This design was run with a modified .lib file in place of the original IHP SG13G2 PDK's. Gate delays, capacitances and power were changed (see the excerpt below), so these are not the results of the original IHP SG13G2. The PDK's .lef, .gds and wire RC files are unchanged.

==> src/rtl/instruction_fetch.sv <==
// Single-outstanding instruction fetch stage: issues word-aligned reads at the PC,
// registers returned words for decode, and squashes stale responses after a redirect.
module instruction_fetch #(
  parameter logic [31:0] RESET_PC = 32'h0000_0000
) (
  input  logic        clk,
  input  logic        rst,
  input  logic        redirect_valid,
  input  logic [31:0] redirect_pc,
  output logic        imem_req_valid,
  output logic [31:0] imem_req_addr,
  input  logic        imem_req_ready,
  input  logic        imem_resp_valid,
  input  logic [31:0] imem_resp_data,
  output logic [31:0] instruction,
  output logic [31:0] instr_pc,
  output logic        instr_valid,
  input  logic        instr_ready
);

  localparam logic [31:0] Nop = 32'h0000_0013;

  typedef enum logic [0:0] {
    StReq,
    StWait
  } state_e;

  state_e      state_q, state_d;
  logic [31:0] pc_q, pc_d;
  logic [31:0] instr_q, instr_d;
  logic [31:0] instr_pc_q, instr_pc_d;
  logic        instr_valid_q, instr_valid_d;
  logic        discard_q, discard_d;

  logic [31:0] redirect_target;
  logic        req_fire;

  // Masking keeps every redirect_pc bit in use while forcing word alignment.
  assign redirect_target = redirect_pc & 32'hFFFF_FFFC;

  // A new request only goes out when the output register is free or draining this cycle.
  assign imem_req_valid = !rst && (state_q == StReq) && !redirect_valid &&
                          (!instr_valid_q || instr_ready);
  assign imem_req_addr  = pc_q;
  assign req_fire       = imem_req_valid && imem_req_ready;

  assign instruction = instr_q;
  assign instr_pc    = instr_pc_q;
  assign instr_valid = instr_valid_q;

  always_comb begin
    state_d       = state_q;
    pc_d          = pc_q;
    instr_d       = instr_q;
    instr_pc_d    = instr_pc_q;
    discard_d     = discard_q;
    instr_valid_d = instr_valid_q && !instr_ready;

    unique case (state_q)
      StReq: begin
        if (redirect_valid) begin
          pc_d          = redirect_target;
          instr_valid_d = 1'b0;
        end else if (req_fire) begin
          state_d = StWait;
        end
      end
      StWait: begin
        if (redirect_valid) begin
          pc_d          = redirect_target;
          instr_valid_d = 1'b0;
          if (imem_resp_valid) begin
            // The in-flight response is the one being squashed, so nothing stays stale.
            state_d   = StReq;
            discard_d = 1'b0;
          end else begin
            discard_d = 1'b1;
          end
        end else if (imem_resp_valid) begin
          state_d = StReq;
          if (discard_q) begin
            discard_d = 1'b0;
          end else begin
            instr_d       = imem_resp_data;
            instr_pc_d    = pc_q;
            instr_valid_d = 1'b1;
            pc_d          = pc_q + 32'd4;
          end
        end
      end
      default: state_d = StReq;
    endcase
  end

  always_ff @(posedge clk) begin
    if (rst) begin
      state_q       <= StReq;
      pc_q          <= RESET_PC;
      instr_q       <= Nop;
      instr_pc_q    <= 32'h0000_0000;
      instr_valid_q <= 1'b0;
      discard_q     <= 1'b0;
    end else begin
      state_q       <= state_d;
      pc_q          <= pc_d;
      instr_q       <= instr_d;
      instr_pc_q    <= instr_pc_d;
      instr_valid_q <= instr_valid_d;
      discard_q     <= discard_d;
    end
  end

endmodule

==> config.mk <==
export PLATFORM = ihp-sg13g2
export DESIGN_NAME = instruction_fetch
export DESIGN_NICKNAME = d
export VERILOG_FILES = /design/src/rtl/instruction_fetch.sv
export SDC_FILE = /design/constraint.sdc
export NUM_CORES = 1
export LEC_CHECK = 0
export BUFFER_PORTS_ARGS = -buffer_cell sg13g2_buf_2
export CAP_MARGIN = 15
export CORE_ASPECT_RATIO = 0.7
export CORE_MARGIN = 20
export CORE_UTILIZATION = 40
export CTS_BUF_LIST = sg13g2_buf_16
export CTS_CLUSTER_SIZE = 6
export DETAILED_ROUTE_END_ITERATION = 12
export LIB_FILES = /design/modified/sg13g2_stdcell_typ_1p20V_25C.lib
export SETUP_SLACK_MARGIN = 0.02
export SYNTH_ARGS = -nofsm -noshare
export SYNTH_HDL_FRONTEND = slang
export SYNTH_SLANG_ARGS = --single-unit
==> constraint.sdc <==
create_clock -name clk -period 3 [get_ports clk]
set_clock_uncertainty 0.1 [all_clocks]
set_input_delay 0 -clock clk [delete_from_list [all_inputs] [get_ports clk]]
set_output_delay 0 -clock clk [all_outputs]
set_load 0.02 [all_outputs]
==> ihp-sg13g2_excerpts/config.mk <==
# Some lines of ihp-sg13g2/config.mk
# The design's config.mk overrides what is set with ?=.
export DONT_USE_CELLS += \
sg13g2_lgcp_1 \
sg13g2_sighold \
sg13g2_slgcp_1 \
sg13g2_dfrbp_2
export CORE_MARGIN ?= 17.5
export PLACE_DENSITY ?= 0.65
export MIN_ROUTING_LAYER    ?= Metal2
export MAX_ROUTING_LAYER    ?= Metal5
==> ihp-sg13g2_excerpts/tech.lef <==
# Some lines of ihp-sg13g2/lef/sg13g2_tech.lef
LAYER Metal2
  TYPE ROUTING ;
  DIRECTION VERTICAL ;
  PITCH 0.48 ;
  WIDTH 0.20 ;
END Metal2
LAYER Metal3
  TYPE ROUTING ;
  DIRECTION HORIZONTAL ;
  PITCH 0.42 ;
  WIDTH 0.20 ;
END Metal3
LAYER Metal4
  TYPE ROUTING ;
  DIRECTION VERTICAL ;
  PITCH 0.48 ;
  WIDTH 0.20 ;
END Metal4
LAYER Metal5
  TYPE ROUTING ;
  DIRECTION HORIZONTAL ;
  PITCH 0.42 ;
  WIDTH 0.20 ;
END Metal5
# Some lines of ihp-sg13g2/lef/sg13g2_stdcell.lef
SITE CoreSite
  CLASS CORE ;
  SIZE 0.48 BY 3.78 ;
END CoreSite
==> ihp-sg13g2_excerpts/setRC.tcl <==
# Some lines of ihp-sg13g2/setRC.tcl
# Resistance in kohm and capacitance in pF, per um of wire. Final timing uses extracted values instead.
set_layer_rc -layer Metal2 -resistance 2.53519E-03 -capacitance 1.69121E-04
set_layer_rc -layer Metal3 -resistance 1.54329E-03 -capacitance 1.82832E-04
set_layer_rc -layer Metal4 -resistance 6.31424E-04 -capacitance 1.66454E-04
set_layer_rc -layer Metal5 -resistance 6.84051E-04 -capacitance 8.57431E-05
set_wire_rc -signal -resistance 2.07259E-03 -capacitance 1.73072E-04
set_wire_rc -clock -resistance 2.48603E-03 -capacitance 1.44812E-04
==> ihp-sg13g2_excerpts/modified/cells.lib <==
/* modified .lib: these are not the original PDK's values */
/* Excerpt of the modified library that the flow read. Cells: for some kinds of gate, the type with
   the most instances after synthesis (run 1). It also covers part of the worst setup path after
   layout (run 1). Delay tables are given for some arcs of that path, cut to the rows and columns
   near its slews and loads. Of an arc's conditions, only those that set its delay on the path are
   kept. The other tables are samples, cut to their first index points. Everything else is left out.
   */
/* /design/modified/sg13g2_stdcell_typ_1p20V_25C.lib (modified) */
library (sg13g2_stdcell_typ_1p20V_25C) {
  delay_model : table_lookup;
  capacitive_load_unit (1,pf);
  leakage_power_unit : "1pW";
  time_unit : "1ns";
  voltage_unit : "1V";
  nom_voltage : 1.2;
  power_lut_template (POWER_7x7ds1) {
    variable_1 : input_transition_time;
    variable_2 : total_output_net_capacitance;
  }
  lu_table_template (TIMING_DELAY_7x7ds1) {
    variable_1 : input_net_transition;
    variable_2 : total_output_net_capacitance;
  }
  power_lut_template (passive_POWER_7x1ds1) {
    variable_1 : input_transition_time;
  }
  cell (sg13g2_a21oi_1) {
    area : 9.072;
    cell_leakage_power : 119.056;
    pin (Y) {
      direction : "output";
      function : "!((A1*A2)+B1)";
      timing () {
        related_pin : "A2";
        timing_sense : negative_unate;
        timing_type : combinational;
        cell_rise (TIMING_DELAY_7x7ds1) {
          index_1 ("0.0966, 0.174, 0.3294");
          index_2 ("0.001, 0.0234");
          values ( \
            "0.147962, 0.390954", \
            "0.178242, 0.440507", \
            "0.217801, 0.527871" \
          );
        }
      }
      timing () {
        related_pin : "B1";
        timing_sense : negative_unate;
        timing_type : combinational;
        when : "(A1 * !A2)";
        cell_fall (TIMING_DELAY_7x7ds1) {
          index_1 ("0.174, 0.3294, 0.6408");
          index_2 ("0.001, 0.0234");
          values ( \
            "0.0990435, 0.275934", \
            "0.125603, 0.368026", \
            "0.16073, 0.503044" \
          );
        }
      }
      internal_power () {
        related_pin : "B1";
        rise_power (POWER_7x7ds1) {
          index_1 ("0.0186, 0.0966, 0.174");
          index_2 ("0.001, 0.0234, 0.039");
          values ( \
            "0.00163154, 0.00195706, 0.00192703", \
            "0.00158829, 0.00177601, 0.00181095", \
            "0.00170033, 0.00172032, 0.0017636" \
          );
        }
      }
    }
    pin (A1) {
      direction : "input";
      capacitance : 0.00358656;
      rise_capacitance : 0.00355324;
      fall_capacitance : 0.00361988;
    }
    pin (A2) {
      direction : "input";
      capacitance : 0.00362889;
      rise_capacitance : 0.00368403;
      fall_capacitance : 0.00357376;
    }
    pin (B1) {
      direction : "input";
      capacitance : 0.00342517;
      rise_capacitance : 0.00350907;
      fall_capacitance : 0.00334127;
    }
  }
  cell (sg13g2_and2_1) {
    area : 9.072;
    cell_leakage_power : 129.353;
    pin (X) {
      direction : "output";
      function : "(A*B)";
    }
    pin (A) {
      direction : "input";
      capacitance : 0.00272054;
      rise_capacitance : 0.00272248;
      fall_capacitance : 0.00271859;
    }
    pin (B) {
      direction : "input";
      capacitance : 0.00271365;
      rise_capacitance : 0.00277077;
      fall_capacitance : 0.00265653;
    }
  }
  cell (sg13g2_and4_1) {
    area : 14.5152;
    pin (X) {
      direction : "output";
      function : "(A*B*C*D)";
      timing () {
        related_pin : "C";
        timing_sense : positive_unate;
        timing_type : combinational;
        cell_rise (TIMING_DELAY_7x7ds1) {
          index_1 ("0.174, 0.3294, 0.6408");
          index_2 ("0.001, 0.0234, 0.039");
          values ( \
            "0.250507, 0.364788, 0.426296", \
            "0.296367, 0.41491, 0.476896", \
            "0.364766, 0.490737, 0.55368" \
          );
        }
      }
    }
    pin (A) {
      direction : "input";
      capacitance : 0.00253565;
      rise_capacitance : 0.00252135;
      fall_capacitance : 0.00254996;
    }
    pin (B) {
      direction : "input";
      capacitance : 0.0026705;
      rise_capacitance : 0.00270738;
      fall_capacitance : 0.0026336;
    }
    pin (C) {
      direction : "input";
      capacitance : 0.00266557;
      rise_capacitance : 0.00271242;
      fall_capacitance : 0.00261873;
    }
    pin (D) {
      direction : "input";
      capacitance : 0.00267409;
      rise_capacitance : 0.00273104;
      fall_capacitance : 0.00261713;
    }
  }
  cell (sg13g2_buf_1) {
    area : 7.2576;
    cell_leakage_power : 136.793;
    pin (X) {
      direction : "output";
      function : "A";
      timing () {
        related_pin : "A";
        timing_sense : positive_unate;
        timing_type : combinational;
        cell_fall (TIMING_DELAY_7x7ds1) {
          index_1 ("0.0186, 0.0966, 0.174");
          index_2 ("0.0234, 0.039");
          values ( \
            "0.171547, 0.227011", \
            "0.225996, 0.281565", \
            "0.259908, 0.31565" \
          );
        }
      }
    }
    pin (A) {
      direction : "input";
      capacitance : 0.00194652;
      rise_capacitance : 0.00197175;
      fall_capacitance : 0.00192128;
    }
  }
  cell (sg13g2_dfrbpq_1) {
    area : 48.9888;
    cell_leakage_power : 500.306;
    pin (Q) {
      direction : "output";
      function : "IQ";
      timing () {
        related_pin : "CLK";
        timing_sense : non_unate;
        timing_type : rising_edge;
        cell_rise (TIMING_DELAY_7x7ds1) {
          index_1 ("0.0186, 0.0966");
          index_2 ("0.0234, 0.039");
          values ( \
            "0.37443, 0.447634", \
            "0.438896, 0.512296" \
          );
        }
      }
    }
    pin (CLK) {
      direction : "input";
      capacitance : 0.00315744;
      rise_capacitance : 0.00338506;
      fall_capacitance : 0.00289187;
      internal_power () {
        rise_power (passive_POWER_7x1ds1) {
          index_1 ("0.0186, 0.0966");
          values ( \
            "0.00994212, 0.00959445" \
          );
        }
      }
    }
    pin (D) {
      direction : "input";
      capacitance : 0.00161837;
      rise_capacitance : 0.00160686;
      fall_capacitance : 0.00162988;
    }
    pin (RESET_B) {
      direction : "input";
      capacitance : 0.00579879;
      rise_capacitance : 0.00581011;
      fall_capacitance : 0.00578935;
    }
    ff (IQ,IQN) {
      clear : "RESET_B'";
      clocked_on : "CLK";
      next_state : "D";
    }
  }
  cell (sg13g2_inv_1) {
    area : 5.4432;
    cell_leakage_power : 68.6735;
    pin (Y) {
      direction : "output";
      function : "!(A)";
      timing () {
        related_pin : "A";
        timing_sense : negative_unate;
        timing_type : combinational;
        cell_rise (TIMING_DELAY_7x7ds1) {
          index_1 ("0.0186, 0.0966");
          index_2 ("0.001, 0.0234");
          values ( \
            "0.0372221, 0.153663", \
            "0.0720985, 0.230556" \
          );
        }
      }
    }
    pin (A) {
      direction : "input";
      capacitance : 0.00344094;
      rise_capacitance : 0.00350304;
      fall_capacitance : 0.00337885;
    }
  }
  cell (sg13g2_mux2_1) {
    area : 18.144;
    cell_leakage_power : 243.876;
    pin (X) {
      direction : "output";
      function : "(!S*A0)+(S*A1)";
      timing () {
        related_pin : "A0";
        timing_sense : positive_unate;
        timing_type : combinational;
        cell_rise (TIMING_DELAY_7x7ds1) {
          index_1 ("0.0186, 0.0966");
          index_2 ("0.001, 0.0234");
          values ( \
            "0.144638, 0.273928", \
            "0.209655, 0.339554" \
          );
        }
      }
    }
    pin (A0) {
      direction : "input";
      capacitance : 0.00233566;
      rise_capacitance : 0.00237133;
      fall_capacitance : 0.00229999;
    }
    pin (A1) {
      direction : "input";
      capacitance : 0.00242307;
      rise_capacitance : 0.0024586;
      fall_capacitance : 0.00238755;
    }
    pin (S) {
      direction : "input";
      capacitance : 0.00424226;
      rise_capacitance : 0.00428114;
      fall_capacitance : 0.00420339;
    }
  }
  cell (sg13g2_nand2_1) {
    area : 7.2576;
    cell_leakage_power : 114.556;
    pin (Y) {
      direction : "output";
      function : "!(A*B)";
      internal_power () {
        related_pin : "B";
        rise_power (POWER_7x7ds1) {
          index_1 ("0.0186, 0.0966");
          index_2 ("0.001, 0.0234, 0.039");
          values ( \
            "0.0020716, 0.00222829, 0.00220208", \
            "0.00190959, 0.00208372, 0.00208924" \
          );
        }
      }
    }
    pin (A) {
      direction : "input";
      capacitance : 0.00274163;
      rise_capacitance : 0.00278126;
      fall_capacitance : 0.00270201;
    }
    pin (B) {
      direction : "input";
      capacitance : 0.00282921;
      rise_capacitance : 0.00294123;
      fall_capacitance : 0.00271719;
    }
  }
  cell (sg13g2_nand4_1) {
    area : 10.8864;
    pin (Y) {
      direction : "output";
      function : "!(A*B*C*D)";
      timing () {
        related_pin : "D";
        timing_sense : negative_unate;
        timing_type : combinational;
        cell_fall (TIMING_DELAY_7x7ds1) {
          index_1 ("0.174, 0.3294, 0.6408");
          index_2 ("0.001, 0.0234");
          values ( \
            "0.17204, 0.426273", \
            "0.207386, 0.48146", \
            "0.255182, 0.574433" \
          );
        }
      }
    }
    pin (A) {
      direction : "input";
      capacitance : 0.00272748;
      rise_capacitance : 0.00275735;
      fall_capacitance : 0.0026976;
    }
    pin (B) {
      direction : "input";
      capacitance : 0.00285982;
      rise_capacitance : 0.00295163;
      fall_capacitance : 0.00276801;
    }
    pin (C) {
      direction : "input";
      capacitance : 0.00287762;
      rise_capacitance : 0.0029815;
      fall_capacitance : 0.00277373;
    }
    pin (D) {
      direction : "input";
      capacitance : 0.00284937;
      rise_capacitance : 0.00296521;
      fall_capacitance : 0.00273355;
    }
  }
  cell (sg13g2_nor2_1) {
    area : 7.2576;
    cell_leakage_power : 112.776;
    pin (Y) {
      direction : "output";
      function : "!(A+B)";
    }
    pin (A) {
      direction : "input";
      capacitance : 0.00340556;
      rise_capacitance : 0.00337364;
      fall_capacitance : 0.00343748;
    }
    pin (B) {
      direction : "input";
      capacitance : 0.00326935;
      rise_capacitance : 0.0033519;
      fall_capacitance : 0.00318678;
    }
  }
  cell (sg13g2_nor4_1) {
    area : 10.8864;
    pin (Y) {
      direction : "output";
      function : "!(A+B+C+D)";
      timing () {
        related_pin : "C";
        timing_sense : negative_unate;
        timing_type : combinational;
        cell_rise (TIMING_DELAY_7x7ds1) {
          index_1 ("0.174, 0.3294");
          index_2 ("0.001, 0.0234");
          values ( \
            "0.239686, 0.717722", \
            "0.282445, 0.80314" \
          );
        }
      }
    }
    pin (A) {
      direction : "input";
      capacitance : 0.00334516;
      rise_capacitance : 0.00330669;
      fall_capacitance : 0.00338362;
    }
    pin (B) {
      direction : "input";
      capacitance : 0.00336336;
      rise_capacitance : 0.00335313;
      fall_capacitance : 0.00337357;
    }
    pin (C) {
      direction : "input";
      capacitance : 0.00332901;
      rise_capacitance : 0.00334451;
      fall_capacitance : 0.0033135;
    }
    pin (D) {
      direction : "input";
      capacitance : 0.0031725;
      rise_capacitance : 0.0032754;
      fall_capacitance : 0.00306962;
    }
  }
  cell (sg13g2_o21ai_1) {
    area : 9.072;
    cell_leakage_power : 120.308;
    pin (Y) {
      direction : "output";
      function : "!((A1+A2)*B1)";
      timing () {
        related_pin : "A1";
        timing_sense : negative_unate;
        timing_type : combinational;
        cell_rise (TIMING_DELAY_7x7ds1) {
          index_1 ("0.0186, 0.0966, 0.174");
          index_2 ("0.001, 0.0234");
          values ( \
            "0.100262, 0.33544", \
            "0.143022, 0.384048", \
            "0.170826, 0.425647" \
          );
        }
      }
    }
    pin (A1) {
      direction : "input";
      capacitance : 0.00360756;
      rise_capacitance : 0.00370667;
      fall_capacitance : 0.00350844;
    }
    pin (A2) {
      direction : "input";
      capacitance : 0.00357444;
      rise_capacitance : 0.00377447;
      fall_capacitance : 0.00337442;
    }
    pin (B1) {
      direction : "input";
      capacitance : 0.0034343;
      rise_capacitance : 0.00353059;
      fall_capacitance : 0.00333801;
    }
  }
  cell (sg13g2_or2_1) {
    area : 9.072;
    cell_leakage_power : 97.6607;
    pin (X) {
      direction : "output";
      function : "(A+B)";
      timing () {
        related_pin : "A";
        timing_sense : positive_unate;
        timing_type : combinational;
        cell_rise (TIMING_DELAY_7x7ds1) {
          index_1 ("0.0186, 0.0966, 0.174");
          index_2 ("0.001, 0.0234");
          values ( \
            "0.0980781, 0.212873", \
            "0.162743, 0.278449", \
            "0.204445, 0.321663" \
          );
        }
      }
    }
    pin (A) {
      direction : "input";
      capacitance : 0.0025675;
      rise_capacitance : 0.00255767;
      fall_capacitance : 0.00257732;
    }
    pin (B) {
      direction : "input";
      capacitance : 0.002389;
      rise_capacitance : 0.00244292;
      fall_capacitance : 0.00233508;
    }
  }
  cell (sg13g2_tiehi) {
    area : 7.2576;
    cell_leakage_power : 50.5175;
    pin (L_HI) {
      direction : "output";
      function : "1";
    }
  }
  cell (sg13g2_xnor2_1) {
    area : 14.5152;
    cell_leakage_power : 231.773;
    pin (Y) {
      direction : "output";
      function : "!(A^B)";
      timing () {
        related_pin : "A";
        timing_sense : non_unate;
        timing_type : combinational;
        cell_rise (TIMING_DELAY_7x7ds1) {
          index_1 ("0.0186, 0.0966, 0.174");
          index_2 ("0.001, 0.0234, 0.039");
          values ( \
            "0.0848579, 0.290807, 0.431101", \
            "0.127823, 0.340989, 0.481851", \
            "0.154514, 0.384333, 0.526411" \
          );
        }
      }
    }
    pin (A) {
      direction : "input";
      capacitance : 0.00562179;
      rise_capacitance : 0.00565498;
      fall_capacitance : 0.0055886;
    }
    pin (B) {
      direction : "input";
      capacitance : 0.00508831;
      rise_capacitance : 0.00510961;
      fall_capacitance : 0.00506701;
    }
  }
}
# results with the modified .lib
After elaboration in Yosys (flattened, before gate mapping)
Index checks and enable logic that the tools add are counted.
{"block": "op_classes", "n_addsub": 1, "n_eq_ne": 3, "muxes": 16, "n_bitwise": 3, "reduce_logical": 14}
{"operator": "32-bit 2-to-1 mux", "n": 4}
{"operator": "32-bit one-hot mux with 2 select lines", "n": 1}
{"operator": "32-bit by 3-bit adder with 32-bit output (second input constant)", "n": 1}
{"operator": "1-bit 2-to-1 mux", "n": 9}
{"operator": "3-bit inequality test (second input constant)", "n": 2}
{"operator": "1-bit logical AND", "n": 5}
{"operator": "1-bit zero test", "n": 4}
{"operator": "1-bit one-hot mux with 2 select lines", "n": 2}
{"operator": "4-bit AND reduction", "n": 1}
{"operator": "1-bit inverter", "n": 3}
{"operator": "3-bit AND reduction", "n": 1}
{"operator": "2-bit inequality test (second input constant)", "n": 1}
{"operator": "2-bit AND reduction", "n": 1}
{"operator": "2-bit nonzero test", "n": 1}
{"operator": "1-bit logical OR", "n": 1}
{"block": "word_totals", "register_bits": 99, "in_bits": 70, "wordCells": 43}

Logic depth before layout (Yosys ltp)
Gate-level depths: netlist (run 1).
{"block": "logic_depth", "word_depth": 8, "ltp_mapped": 9, "mapped_depth_nobuf": 5}

Least setup slack after synthesis (run 1)
No wires, ideal clock.
{"block": "synth_timing", "path_type": "register to register", "start": "reg pc_q[4], in the netlist imem_req_addr[4]", "end": "reg pc_q[29], in the netlist imem_req_addr[29]", "arrival_ns": 2.105, "path_slack_ns": 0.534, "path_stages_with_launch": 10, "n_path_buf": 4, "cell_sequence": "dfrbpq_1 -> buf_8 -> and4_1 -> buf_8 -> nand4_1 -> buf_4 -> buf_8 -> nor4_2 -> xnor2_1 -> a21oi_1"}
{"block": "synth_via", "elab_chain_len": 5}
{"item": "start: declaration", "line_no": "29", "rtl": "logic [31:0] pc_q, pc_d;"}
{"item": "start signal: assignment", "line_no": "105", "rtl": "pc_q <= pc_d;"}
{"item": "32-bit by 3-bit adder with 32-bit output", "line_no": "87", "rtl": "pc_d = pc_q + 32'd4;"}
{"item": "32-bit 2-to-1 mux", "line_no": "81", "rtl": "if (discard_q) begin"}
{"item": "32-bit 2-to-1 mux", "line_no": "79", "rtl": "end else if (imem_resp_valid) begin"}
{"item": "32-bit 2-to-1 mux", "line_no": "69", "rtl": "if (redirect_valid) begin"}
{"item": "32-bit one-hot mux with 2 select lines", "line_no": "59", "rtl": "unique case (state_q)"}
Every way passes these cells. The select of a mux whose other input is x is not followed.
A chain may end at the register's enable or synchronous reset.

Final worst setup path (run 1)
{"block": "layout_timing", "start": "reg pc_q[4], in the netlist imem_req_addr[4]", "end": "reg pc_q[19], in the netlist imem_req_addr[19]"}
The elaborated chain is that of the path after synthesis.

The excerpt's cells in the synthesized netlist (run 1)
{"cell": "nand2_1", "n": 144, "total_area_um2": 1045.1}
{"cell": "dfrbpq_1", "n": 95, "total_area_um2": 4653.9}
{"cell": "a21oi_1", "n": 83, "total_area_um2": 753.0}
{"cell": "buf_1", "n": 35, "total_area_um2": 254.0}
{"cell": "o21ai_1", "n": 30, "total_area_um2": 272.2}
{"cell": "and2_1", "n": 18, "total_area_um2": 163.3}
{"cell": "nor2_1", "n": 18, "total_area_um2": 130.6}
{"cell": "nand4_1", "n": 10, "total_area_um2": 108.9}
{"cell": "inv_1", "n": 9, "total_area_um2": 49.0}
{"cell": "and4_1", "n": 6, "total_area_um2": 87.1}
{"cell": "xnor2_1", "n": 5, "total_area_um2": 72.6}
{"cell": "nor4_1", "n": 5, "total_area_um2": 54.4}
{"cell": "mux2_1", "n": 4, "total_area_um2": 72.6}
{"cell": "or2_1", "n": 4, "total_area_um2": 36.3}
{"cell": "tiehi", "n": 1, "total_area_um2": 7.3}
{"cell": "types not in the excerpt (16)", "n": 102, "total_area_um2": 1189.8}
{"cell": "all cells", "n": 569, "total_area_um2": 8950.0}

Worst setup path after layout (run 1), arc by arc
Extracted parasitics: loads include the wires, and delays are computed at the effective capacitance, not at the whole load.
{"block": "layout_launch", "path_type": "register to register", "launch_clk_at_ns": 0.3482}
{"cell": "dfrbpq_1", "pins": "CLK -> Q", "edges": "rise -> rise", "input_wire_delay_ns": 0.0000, "input_slew_ns": 0.0428, "fanout": 7, "output_load_pF": 0.0283, "arc_delay_ns": 0.4175, "out_arrival_ns": 0.7657}
{"cell": "and4_1", "pins": "C -> X", "edges": "rise -> rise", "input_wire_delay_ns": 0.0001, "input_slew_ns": 0.2038, "fanout": 6, "output_load_pF": 0.0311, "arc_delay_ns": 0.4045, "out_arrival_ns": 1.1703}
{"cell": "nand4_1", "pins": "D -> Y", "edges": "rise -> fall", "input_wire_delay_ns": 0.0007, "input_slew_ns": 0.1946, "fanout": 1, "output_load_pF": 0.0063, "arc_delay_ns": 0.2374, "out_arrival_ns": 1.4084}
{"cell": "buf_2", "pins": "A -> X", "edges": "fall -> fall", "input_wire_delay_ns": 0.0001, "input_slew_ns": 0.1832, "fanout": 8, "output_load_pF": 0.0542, "arc_delay_ns": 0.3122, "out_arrival_ns": 1.7207}
{"cell": "buf_1", "pins": "A -> X", "edges": "fall -> fall", "input_wire_delay_ns": 0.0006, "input_slew_ns": 0.1489, "fanout": 7, "output_load_pF": 0.0354, "arc_delay_ns": 0.2912, "out_arrival_ns": 2.0125}
{"cell": "nor4_1", "pins": "C -> Y", "edges": "fall -> rise", "input_wire_delay_ns": 0.0006, "input_slew_ns": 0.1838, "fanout": 1, "output_load_pF": 0.0068, "arc_delay_ns": 0.3661, "out_arrival_ns": 2.3792}
{"cell": "a21oi_1", "pins": "B1 -> Y", "edges": "rise -> fall", "input_wire_delay_ns": 0.0001, "input_slew_ns": 0.3242, "fanout": 1, "output_load_pF": 0.0040, "arc_delay_ns": 0.1570, "out_arrival_ns": 2.5362}
{"cell": "a21oi_1", "pins": "A2 -> Y", "edges": "fall -> rise", "input_wire_delay_ns": 0.0000, "input_slew_ns": 0.1519, "fanout": 1, "output_load_pF": 0.0032, "arc_delay_ns": 0.1947, "out_arrival_ns": 2.7309}
{"block": "layout_capture", "arrival_ns": 2.7310, "t_required_ns": 3.0072, "path_slack_ns": 0.2763}

# results with the modified .lib
==> impl_metrics.yaml, run 1 <==
outcome:
  status: "finished, violations left"
  violations: "fanout limit"
routing:
  wl_um: 22760
  drc_errors: 0
  dr_wl_metal3_um: 10460
  drt-initial-drc-count: 247
  ant_nets: 0
  dr.pass1.iters: 4
  metal2_length_um: 11900
  route.metal4.wl_um: 369
  vias: 4839
  routed_via_density: 5.365
  routedWlPerCell_um: 25.23
setup_path:
  path_max_fanout: 8
  cp_slowest_cell: "dfrbpq_1"
  slowest_delay_ns: 0.42
  cp-start-kind: "flip-flop"
  rr_endpoint: "imem_req_addr[19]"
  path_class: "flip-flop to flip-flop"
  cp_cell_sequence: "and4_1 -> nand4_1 -> buf_2 -> buf_1 -> nor4_1 -> a21oi_1 -> a21oi_1"
  startpoint: "imem_req_addr[4]"
  critPathCaptureType: "flip-flop"
  crit_end: "imem_req_addr[19]"
  cpLargestDelayFamily: "simple AND/OR/NAND/NOR gates"
  cpMostUsedCell: "a21oi_1"
  crit_buf_inv: 2
  cp_num_cells: 7
  r2r-start: "imem_req_addr[4]"
  rr_worst_depth: 7
  cp.required_ns: 3.01
  arrival_ns: 2.73
  r2r_setup_slack_ns: 0.28
clock_tree:
  cts_tree: "built"
  cts-buffers-inserted: 17
  cts-root-buf: "buf_16"
  clock_latency_ns: 0.35
  clockBufferDepth: 2
  htree_levels: 4
  cts.clk_slew.worst_paths_ns: 0.04
  clkSinkCount: 95
die:
  io_pins: 168
  start_util_pct: 41.44
  tap_cells: 0
  core_area_mm2: 0.02160
  fp.dieW_um: 218.8
  die_area_mm2: 0.03613
  rows: 32
  die_y_um: 165.2
sta:
  tightest_slew_ns: 0.5514
  finalHoldViolations: 0
  rsz0062_at_grt: "no"
  fin_tns_setup_ns: 0
  slew_violations: 0
  fin_crit_sh_pct: 90.79
  drv_fanout: 1
  max_slew_margin_pct: 78.01
  setup_viol: 0
  fin_crit_ns: 2.724
  fmax_mhz: 367.1
cells_and_area:
  antenna-diode-count: 0
  fin_area_mm2: 0.01263
  ff_latch_area_mm2: 0.004654
  area_growth_syn_to_layout_pct: 41.11
  drive_gt1_share_pct: 20.62
  multi_input_area_mm2: 0.003654
  final_nets: 973
  filler_cell_count: 1199
flow_run:
  cap_violations: 0
min_path:
  hold_path.class: "input port to flip-flop"
synthesis:
  ys.warnings.count: 1
  ys_seq_area_share_pct: 52.00
  yosysUniqueCellTypes: 31
  synth_area_mm2: 0.008950
  synth_seq_cells: 95
  syn_avg_cell_area_um2: 15.73
  synthCells: 569
  ys.flop_type: "dfrbpq_1"
power:
  switching_share_pct: 18.74
  netSwitchingPower_uw: 523.1
  peakVddDrop_uv: 3609
  internal-power_mw: 2.268
  p_leak_nw: 600.6
  combPwrFrac_pct: 7.2
  clockPowerShare_pct: 35.9
  power_density_mw_per_mm2: 221.0
  pwr-share-seq_pct: 56.9
global_routing:
  grt-ovfl-total: 0
  antenna_found_initial: 0
  grt_pass1_vias: 5153
  grtUsageTotal_pct: 8.415
  grt_first_pass_wirelength_um: 34740
  grt_max_degree: 17
place:
  place.gp.congestion: 0.5291
  placed_cell_area_mm2: 0.01100
  portBuffers: 161
  dp_hpwl_um: 18120
-- worst min path at each step --
stage | depth (start not counted) | slack, ns | from | to
after floorplan | 2 | 0.1 | imem_resp_data[0] | instruction[0]
after global placement | 3 | 0.21 | imem_resp_data[4] | instruction[4]
after detailed placement | 3 | 0.22 | imem_resp_data[4] | instruction[4]
after CTS | 3 | 0.02 | redirect_pc[2] | imem_req_addr[2]
after global routing | 3 | 0.04 | redirect_pc[2] | imem_req_addr[2]
final | 3 | 0.04 | redirect_pc[2] | imem_req_addr[2]
-- placed cells by master, fill, tap and decap left out, types with 9 or more instances in the layout --
master / instances
a21oi_1: 83
a22oi_1: 12
and2_1: 18
buf_1: 63
buf_16: 17
buf_2: 164
dfrbpq_1: 95
dlygate4sd3_1: 51
inv_1: 10
nand2_1: 144
nand3_1: 18
nand4_1: 10
nor2_1: 18
nor3_1: 9
o21ai_1: 30
tiehi: 95
-- Yosys cell counts, types with 9 or more instances --
cell type / instances / area share (%)
nand2_1: 144 / 12
dfrbpq_1: 95 / 52
a21oi_1: 83 / 8.4
buf_1: 35 / 2.8
o21ai_1: 30 / 3.0
and2_1: 18 / 1.8
nand3_1: 18 / 1.8
nor2_1: 18 / 1.5
buf_2: 17 / 1.7
a22oi_1: 12 / 1.5
nand4_1: 10 / 1.2
inv_1: 9 / 0.55
nor3_1: 9 / 0.91
-- layout make-up --
cell class              instances  area share, %
clock inverters                 1        0.04310
repair buffers                278          21.99
flip-flops and latches         95          36.85
inverters                       9         0.3879
multi-input cells             403          28.93
tie cells                      99          5.689
clock buffers                  17          6.105
-- metrics by stage --
stage	hold WS [ns]	cells	power [mW]	worst slack [ns]	utilization (%)
3_5_place_dp	0.2198	830	1.775	0.2155	50.91
3_3_place_gp	0.2126	830	1.771	0.3095	50.91
6_report	0.04236	902	2.791	0.2763	58.48
5_1_grt	0.04231	902	2.886	0.07042	58.48
2_1_floorplan	0.09960	666	1.702	0.5335	-
4_1_cts	0.01504	899	2.812	0.1938	58.36
-- power by group through the flow --
stage / combinational, mW / clock, mW / sequential (mW)
floorplan: 0.0855 / 0 / 1.62
global placement: 0.162 / 0 / 1.61
detailed placement: 0.165 / 0 / 1.61
CTS: 0.198 / 1.03 / 1.59
global route: 0.222 / 1.07 / 1.59
finish: 0.200 / 1.00 / 1.59
-- sequential cells by signal (all words and copies together) (netlist names) --
signal and cells:
instruction 32, instr_valid 1, instr_pc 30, state_q 1, discard_q 1, imem_req_addr 30
-- cells by family (layout without fill, tap and decap cells) --
| logic type | after synthesis | in the layout | synth area share (%) |
|---|---|---|---|
| compound gates | 133 | 133 | 14.10 |
| xor+xnor | 8 | 8 | 1.297 |
| buf+inv | 69 | 305 | 7.014 |
| flops | 95 | 95 | 52.00 |
| mux | 4 | 4 | 0.8109 |
| other cells | 2 | 99 | 0.1622 |
| simple gates | 258 | 258 | 24.61 |
-- metal layers --
metal	GRT usage, %	vias up	share of wire [%]
Metal4	0	2	1.6
Metal2	20.56	2201	52
Metal5	0	-	0.14
Metal1	-	2560	-
Metal3	13.94	76	46
-- what timing repair did --
| item | in CTS | in global routing |
|---|---|---|
| hold buffers | 51 | 0 |
| setup buffers | 0 | 3 |
| gates resized for setup | 0 | 1 |
| endpoints found under the setup margin | 0 | 3 |
| hold endpoints to repair | 51 | 0 |
-- worst register-to-register path, stage by stage (launching register included) --
cell,delay (ns)
dfrbpq_1,0.42
and4_1,0.40
nand4_1,0.24
buf_2,0.31
buf_1,0.29
nor4_1,0.37
a21oi_1,0.16
a21oi_1,0.19
No activity file was read; power rests on OpenSTA's default activity.
==> inputs of run 2 (changes only) <==
--- a/config.mk
+++ b/config.mk
@@ -9,11 +9,12 @@
 export CAP_MARGIN = 15
 export CORE_ASPECT_RATIO = 0.7
 export CORE_MARGIN = 20
-export CORE_UTILIZATION = 40
+export CORE_UTILIZATION = 53
 export CTS_BUF_LIST = sg13g2_buf_16
 export CTS_CLUSTER_SIZE = 6
 export DETAILED_ROUTE_END_ITERATION = 12
 export LIB_FILES = /design/modified/sg13g2_stdcell_typ_1p20V_25C.lib
+export PLACE_DENSITY = 0.83
 export SETUP_SLACK_MARGIN = 0.02
 export SYNTH_ARGS = -nofsm -noshare
 export SYNTH_HDL_FRONTEND = slang
# results with the modified .lib
==> run 2 against run 1 <==
- the flow still finishes with violations (fanout limit)
- setup slack lost 0.042 ns
- die area shrank 20%
- fmax decreased by 1.5%
- worst hold slack worse by 0.018 ns
- critical endpoint unchanged
- largest cell class unchanged
==> impl_metrics.yaml, run 2 (synthesis results as in run 1) <==
global_routing:
  grt_first_pass_wirelength_um: 35850
  grt-ovfl-total: 0
  grtUsageTotal_pct: 10.84
  grt_max_degree: 17
  grt_pass1_vias: 5119
  antenna_found_initial: 0
cells_and_area:
  area_growth_syn_to_layout_pct: 40.66
  final_nets: 968
  largest_reg_flops: 32
  final_cell_mix: "buf_2 (166), nand2_1 (144), dfrbpq_1 (95), tiehi (95), a21oi_1 (83)"
  mostFrequentLayoutCell: "buf_2"
  antenna-diode-count: 0
  fin_util_pct: 76.72
  drive_gt1_share_pct: 21.07
power:
  power_density_mw_per_mm2: 222.2
  p_leak_nw: 338.7
  clockPowerShare_pct: 36.0
  internal-power_mw: 2.266
  switching_share_pct: 18.96
  netSwitchingPower_uw: 530.4
  pwr-share-seq_pct: 56.8
  peakVddDrop_uv: 5287
  combPwrFrac_pct: 7.2
sta:
  finalHoldViolations: 0
  tightest_slew_ns: 0.5596
  slew_violations: 0
  fin_crit_ns: 2.766
  drv_fanout: 1
  max_slew_margin_pct: 77.68
  rsz0062_at_grt: "no"
  setup_viol: 0
  fin_crit_sh_pct: 92.20
  fmax_mhz: 361.5
  fin_tns_setup_ns: 0
clock_tree:
  clkSinkCount: 95
  htree_levels: 4
  cts_setup_buffers: 0
  clockBufferDepth: 2
  cts-buffers-inserted: 17
  cts_tree: "built"
  cts.clk_slew.worst_paths_ns: 0.04
  cts-root-buf: "buf_16"
  clock_latency_ns: 0.35
routing:
  wl_um: 23450
  drc_errors: 0
  ant_nets: 0
  route.metal4.wl_um: 763
  drt-initial-drc-count: 253
  dr.pass1.iters: 4
  dr_wl_metal3_um: 10170
  routed_via_density: 5.540
  routedWlPerCell_um: 26.14
  top_layer_used: "Metal4"
  metal2_length_um: 12510
  vias: 4969
setup_path:
  path_max_fanout: 8
  rr_endpoint: "imem_req_addr[19]"
  r2r_setup_slack_ns: 0.23
  cp-start-kind: "flip-flop"
  r2r-start: "imem_req_addr[4]"
  cp.required_ns: 2.99
  rr_worst_depth: 7
  path_class: "flip-flop to flip-flop"
  critPathCaptureType: "flip-flop"
  arrival_ns: 2.76
place:
  dp_hpwl_um: 17470
  place.gp.congestion: 0.5772
  portBuffers: 161
outcome:
  violations: "fanout limit"
  status: "finished, violations left"
die:
  die_area_mm2: 0.02905
  core_area_mm2: 0.01641
  start_util_pct: 54.54
  fp.dieW_um: 195.3
  tap_cells: 0
  die_y_um: 148.7
  rows: 28
  io_pins: 168
flow_run:
  cap_violations: 0
min_path:
  min_from: "imem_resp_valid"
  min_path_cells: 3
  hold_path.class: "input port to flip-flop"
  whs_endpoint: "discard_q"
-- run 2: cell types whose count changed in the layout (fill, tap and decap cells not counted) --
cell	before	now
buf_1	63	58
buf_2	164	166
dlygate4sd3_1	51	49
nor4_1	5	4
nor4_2	5	6
-- run 2: area by class of cell --
type                       instances  area, um^2
timing repair buffer             273        2727
sequential                        95        4654
multi-input combinational        403        3665
inverter                           9       48.99
clock inverter                     1       5.443
fill                             692        3819
tie                               99       718.5
clock buffer                      17       771.1
-- run 2: how the worst max path moves through the flow --
| stage | depth (start not counted) | end | slack, ns | from |
|---|---|---|---|---|
| 2_1_floorplan | 9 | imem_req_addr[29] | 0.53 | imem_req_addr[4] |
| 3_3_place_gp | 7 | imem_req_addr[19] | 0.34 | imem_req_addr[4] |
| 3_5_place_dp | 7 | imem_req_addr[19] | 0.25 | imem_req_addr[4] |
| 4_1_cts | 7 | imem_req_addr[19] | 0.19 | imem_req_addr[4] |
| 5_1_grt | 7 | imem_req_addr[19] | 0.12 | imem_req_addr[4] |
| 6_report | 7 | imem_req_addr[19] | 0.23 | imem_req_addr[4] |
-- run 2: critical path: stages, from the launching register on --
cell and delay [ns]:
dfrbpq_1 0.42, and4_1 0.41, nand4_1 0.23, buf_2 0.31
buf_1 0.31, nor4_1 0.38, a21oi_1 0.16, a21oi_1 0.19
-- run 2: timing repair --
item                                    in CTS  in global routing
endpoints found under the hold margin       48                  1
gates resized for setup                      0                  2
hold buffers                                48                  1
endpoints found under the setup margin       0                  4
-- run 2: power by group through the flow --
stage | Clock [mW] | Sequential [mW] | Combinational, mW
final | 1.01 | 1.59 | 0.202
after CTS | 1.01 | 1.59 | 0.195
after floorplan | 0 | 1.62 | 0.0855
after detailed placement | 0 | 1.61 | 0.164
after global placement | 0 | 1.61 | 0.160
after global routing | 1.06 | 1.59 | 0.220
-- run 2: per-stage QoR --
step	instance area, um^2	total power [mW]	std cells	setup slack, ns	hold WS [ns]
final	12590	2.797	897	0.2339	0.02482
after global routing	12590	2.873	897	0.1193	0.01508
after CTS	12560	2.798	896	0.1934	0.002975
after detailed placement	11000	1.774	830	0.2451	0.2193
after global placement	11000	1.768	830	0.3436	0.2091
after floorplan	9654	1.702	666	0.5335	0.09960
-- run 2: metal layers --
metal,vias to the layer above,global-route usage (%)
Metal1,2552,-
Metal2,2273,27.91
Metal3,144,16.71
Metal4,0,0.2211
Metal5,-,0
==> inputs of run 3 (changes only) <==
--- a/config.mk
+++ b/config.mk
@@ -9,12 +9,12 @@
 export CAP_MARGIN = 15
 export CORE_ASPECT_RATIO = 0.7
 export CORE_MARGIN = 20
-export CORE_UTILIZATION = 53
+export CORE_UTILIZATION = 45
 export CTS_BUF_LIST = sg13g2_buf_16
 export CTS_CLUSTER_SIZE = 6
 export DETAILED_ROUTE_END_ITERATION = 12
 export LIB_FILES = /design/modified/sg13g2_stdcell_typ_1p20V_25C.lib
-export PLACE_DENSITY = 0.83
+export PLACE_DENSITY = 0.72
 export SETUP_SLACK_MARGIN = 0.02
 export SYNTH_ARGS = -nofsm -noshare
 export SYNTH_HDL_FRONTEND = slang
# results with the modified .lib
==> run 3 against run 2 <==
- the run still ends with fanout limit unresolved
- largest power group unchanged
- cell area shrank 0.33%
- die area grew 13%
- combinational power shrank 2%
- largest cell class unchanged
- setup slack gained 0.023 ns
==> impl_metrics.yaml, run 3 (synthesis results as in run 1) <==
outcome:
  status: "finished, violations left"
  violations: "fanout limit"
clock_tree:
  htree_levels: 4
  clkSinkCount: 95
  cts-root-buf: "buf_16"
  cts.clk_slew.worst_paths_ns: 0.04
  cts_tree: "built"
  cts-buffers-inserted: 17
  clockBufferDepth: 2
  clock_latency_ns: 0.35
min_path:
  hold_path.class: "input port to flip-flop"
sta:
  fin_crit_ns: 2.743
  setup_viol: 0
  max_slew_margin_pct: 75.14
  slew_violations: 0
  drv_fanout: 1
  rsz0062_at_grt: "no"
  fin_crit_sh_pct: 91.43
  tightest_slew_ns: 0.6234
  finalHoldViolations: 0
  fmax_mhz: 364.6
  fin_tns_setup_ns: 0
cells_and_area:
  finalNonFillerCells: 893
  final_nets: 964
  fin_util_pct: 65.87
  area_growth_syn_to_layout_pct: 40.20
  filler_cell_count: 947
  antenna-diode-count: 0
  largest_reg_flops: 32
  mostFrequentLayoutCell: "buf_2"
  drive_gt1_share_pct: 21.50
  final_cell_mix: "buf_2 (170), nand2_1 (144), dfrbpq_1 (95), tiehi (95), a21oi_1 (83)"
power:
  peakVddDrop_uv: 9529
  p_leak_nw: 476.7
  power_density_mw_per_mm2: 222.4
routing:
  drt-initial-drc-count: 249
  drc_errors: 0
  vias: 4871
  dr.pass1.iters: 4
  routed_via_density: 5.455
  routedWlPerCell_um: 25.68
  ant_nets: 0
  wl_um: 22930
global_routing:
  grt_pass1_vias: 5050
  antenna_found_initial: 0
  use_metal4_pct: 0
  grtUsageTotal_pct: 9.247
  top_usage_layer: "Metal2"
  grt_max_degree: 17
  grt_first_pass_wirelength_um: 34460
  use_metal2_pct: 22.74
  grtUsagemetal3_pct: 15.11
  grt-ovfl-total: 0
setup_path:
  cp.required_ns: 2.98
  arrival_ns: 2.72
  slowest_delay_ns: 0.47
  cp_slowest_cell: "nor4_1"
  cp_cell_sequence: "and4_1 -> nand4_1 -> buf_2 -> buf_1 -> nor4_1 -> nor3_1"
  path_class: "flip-flop to flip-flop"
  crit_buf_inv: 2
  cp-start-kind: "flip-flop"
  cpLargestDelayFamily: "simple AND/OR/NAND/NOR gates"
  path_max_fanout: 8
  critPathCaptureType: "flip-flop"
place:
  dp_hpwl_um: 17840
  place.gp.congestion: 0.5343
  dp.cells: 827
  portBuffers: 161
die:
  io_pins: 168
  core_area_mm2: 0.01905
  tap_cells: 0
  fp.dieW_um: 208.6
  die_y_um: 158.0
  start_util_pct: 46.98
  die_area_mm2: 0.03295
  rows: 30
flow_run:
  cap_violations: 0
[run 3: final cells by class]
class                           count  area, um^2  area share, %
Inverter                            9       48.99         0.3904
Timing Repair Buffer              269        2696          21.49
Tie cell                           99       718.5          5.726
Sequential cell                    95        4654          37.09
Clock buffer                       17       771.1          6.145
Multi-Input combinational cell    403        3654          29.12
Clock inverter                      1       5.443        0.04338
[run 3: final timing paths]
kind / startpoint / end / slack (ns) / cells past startpoint
max: imem_req_addr[4] / imem_req_addr[22] / 0.26 / 6
max reg2reg: imem_req_addr[4] / imem_req_addr[22] / 0.26 / 6
min: redirect_pc[30] / imem_req_addr[30] / 0.004 / 3
min reg2reg: instruction[1] / instruction[1] / 0.44 / 2
[run 3: timing repair]
item                       CTS  global route
hold endpoints to repair    50             0
setup buffers                0             0
gates resized for setup      0             1
setup endpoints to repair    0             4
hold buffers                48             0
[run 3: power by group]
part	internal [mW]	switching (mW)
clock	0.623	0.379
sequential	1.56	0.0253
combinational	0.0788	0.119
[run 3: worst min-delay path, delay by kind of cell]
kind / cells / cell delay (ns)
AOI/OAI and AO/OA: 2 / 0.27
buffers and inverters: 1 / 0.10
[run 3: per-stage QoR]
| stage | area, um^2 | total power, mW | hold slack (ns) | setup WS [ns] |
|---|---|---|---|---|
| 2_1_floorplan | 9654 | 1.702 | 0.09960 | 0.5335 |
| 3_3_place_gp | 10990 | 1.770 | 0.2108 | 0.3197 |
| 3_5_place_dp | 10990 | 1.774 | 0.2193 | 0.2199 |
| 4_1_cts | 12550 | 2.808 | 0.0002014 | 0.1787 |
| 5_1_grt | 12550 | 2.873 | 0.01931 | 0.08057 |
| 6_report | 12550 | 2.790 | 0.004063 | 0.2572 |
[run 3: layer usage]
metal	part of all wire [%]	wire length (um)
Metal3	45	10370
Metal5	0	0
Metal4	2.0	460
Metal2	53	12100
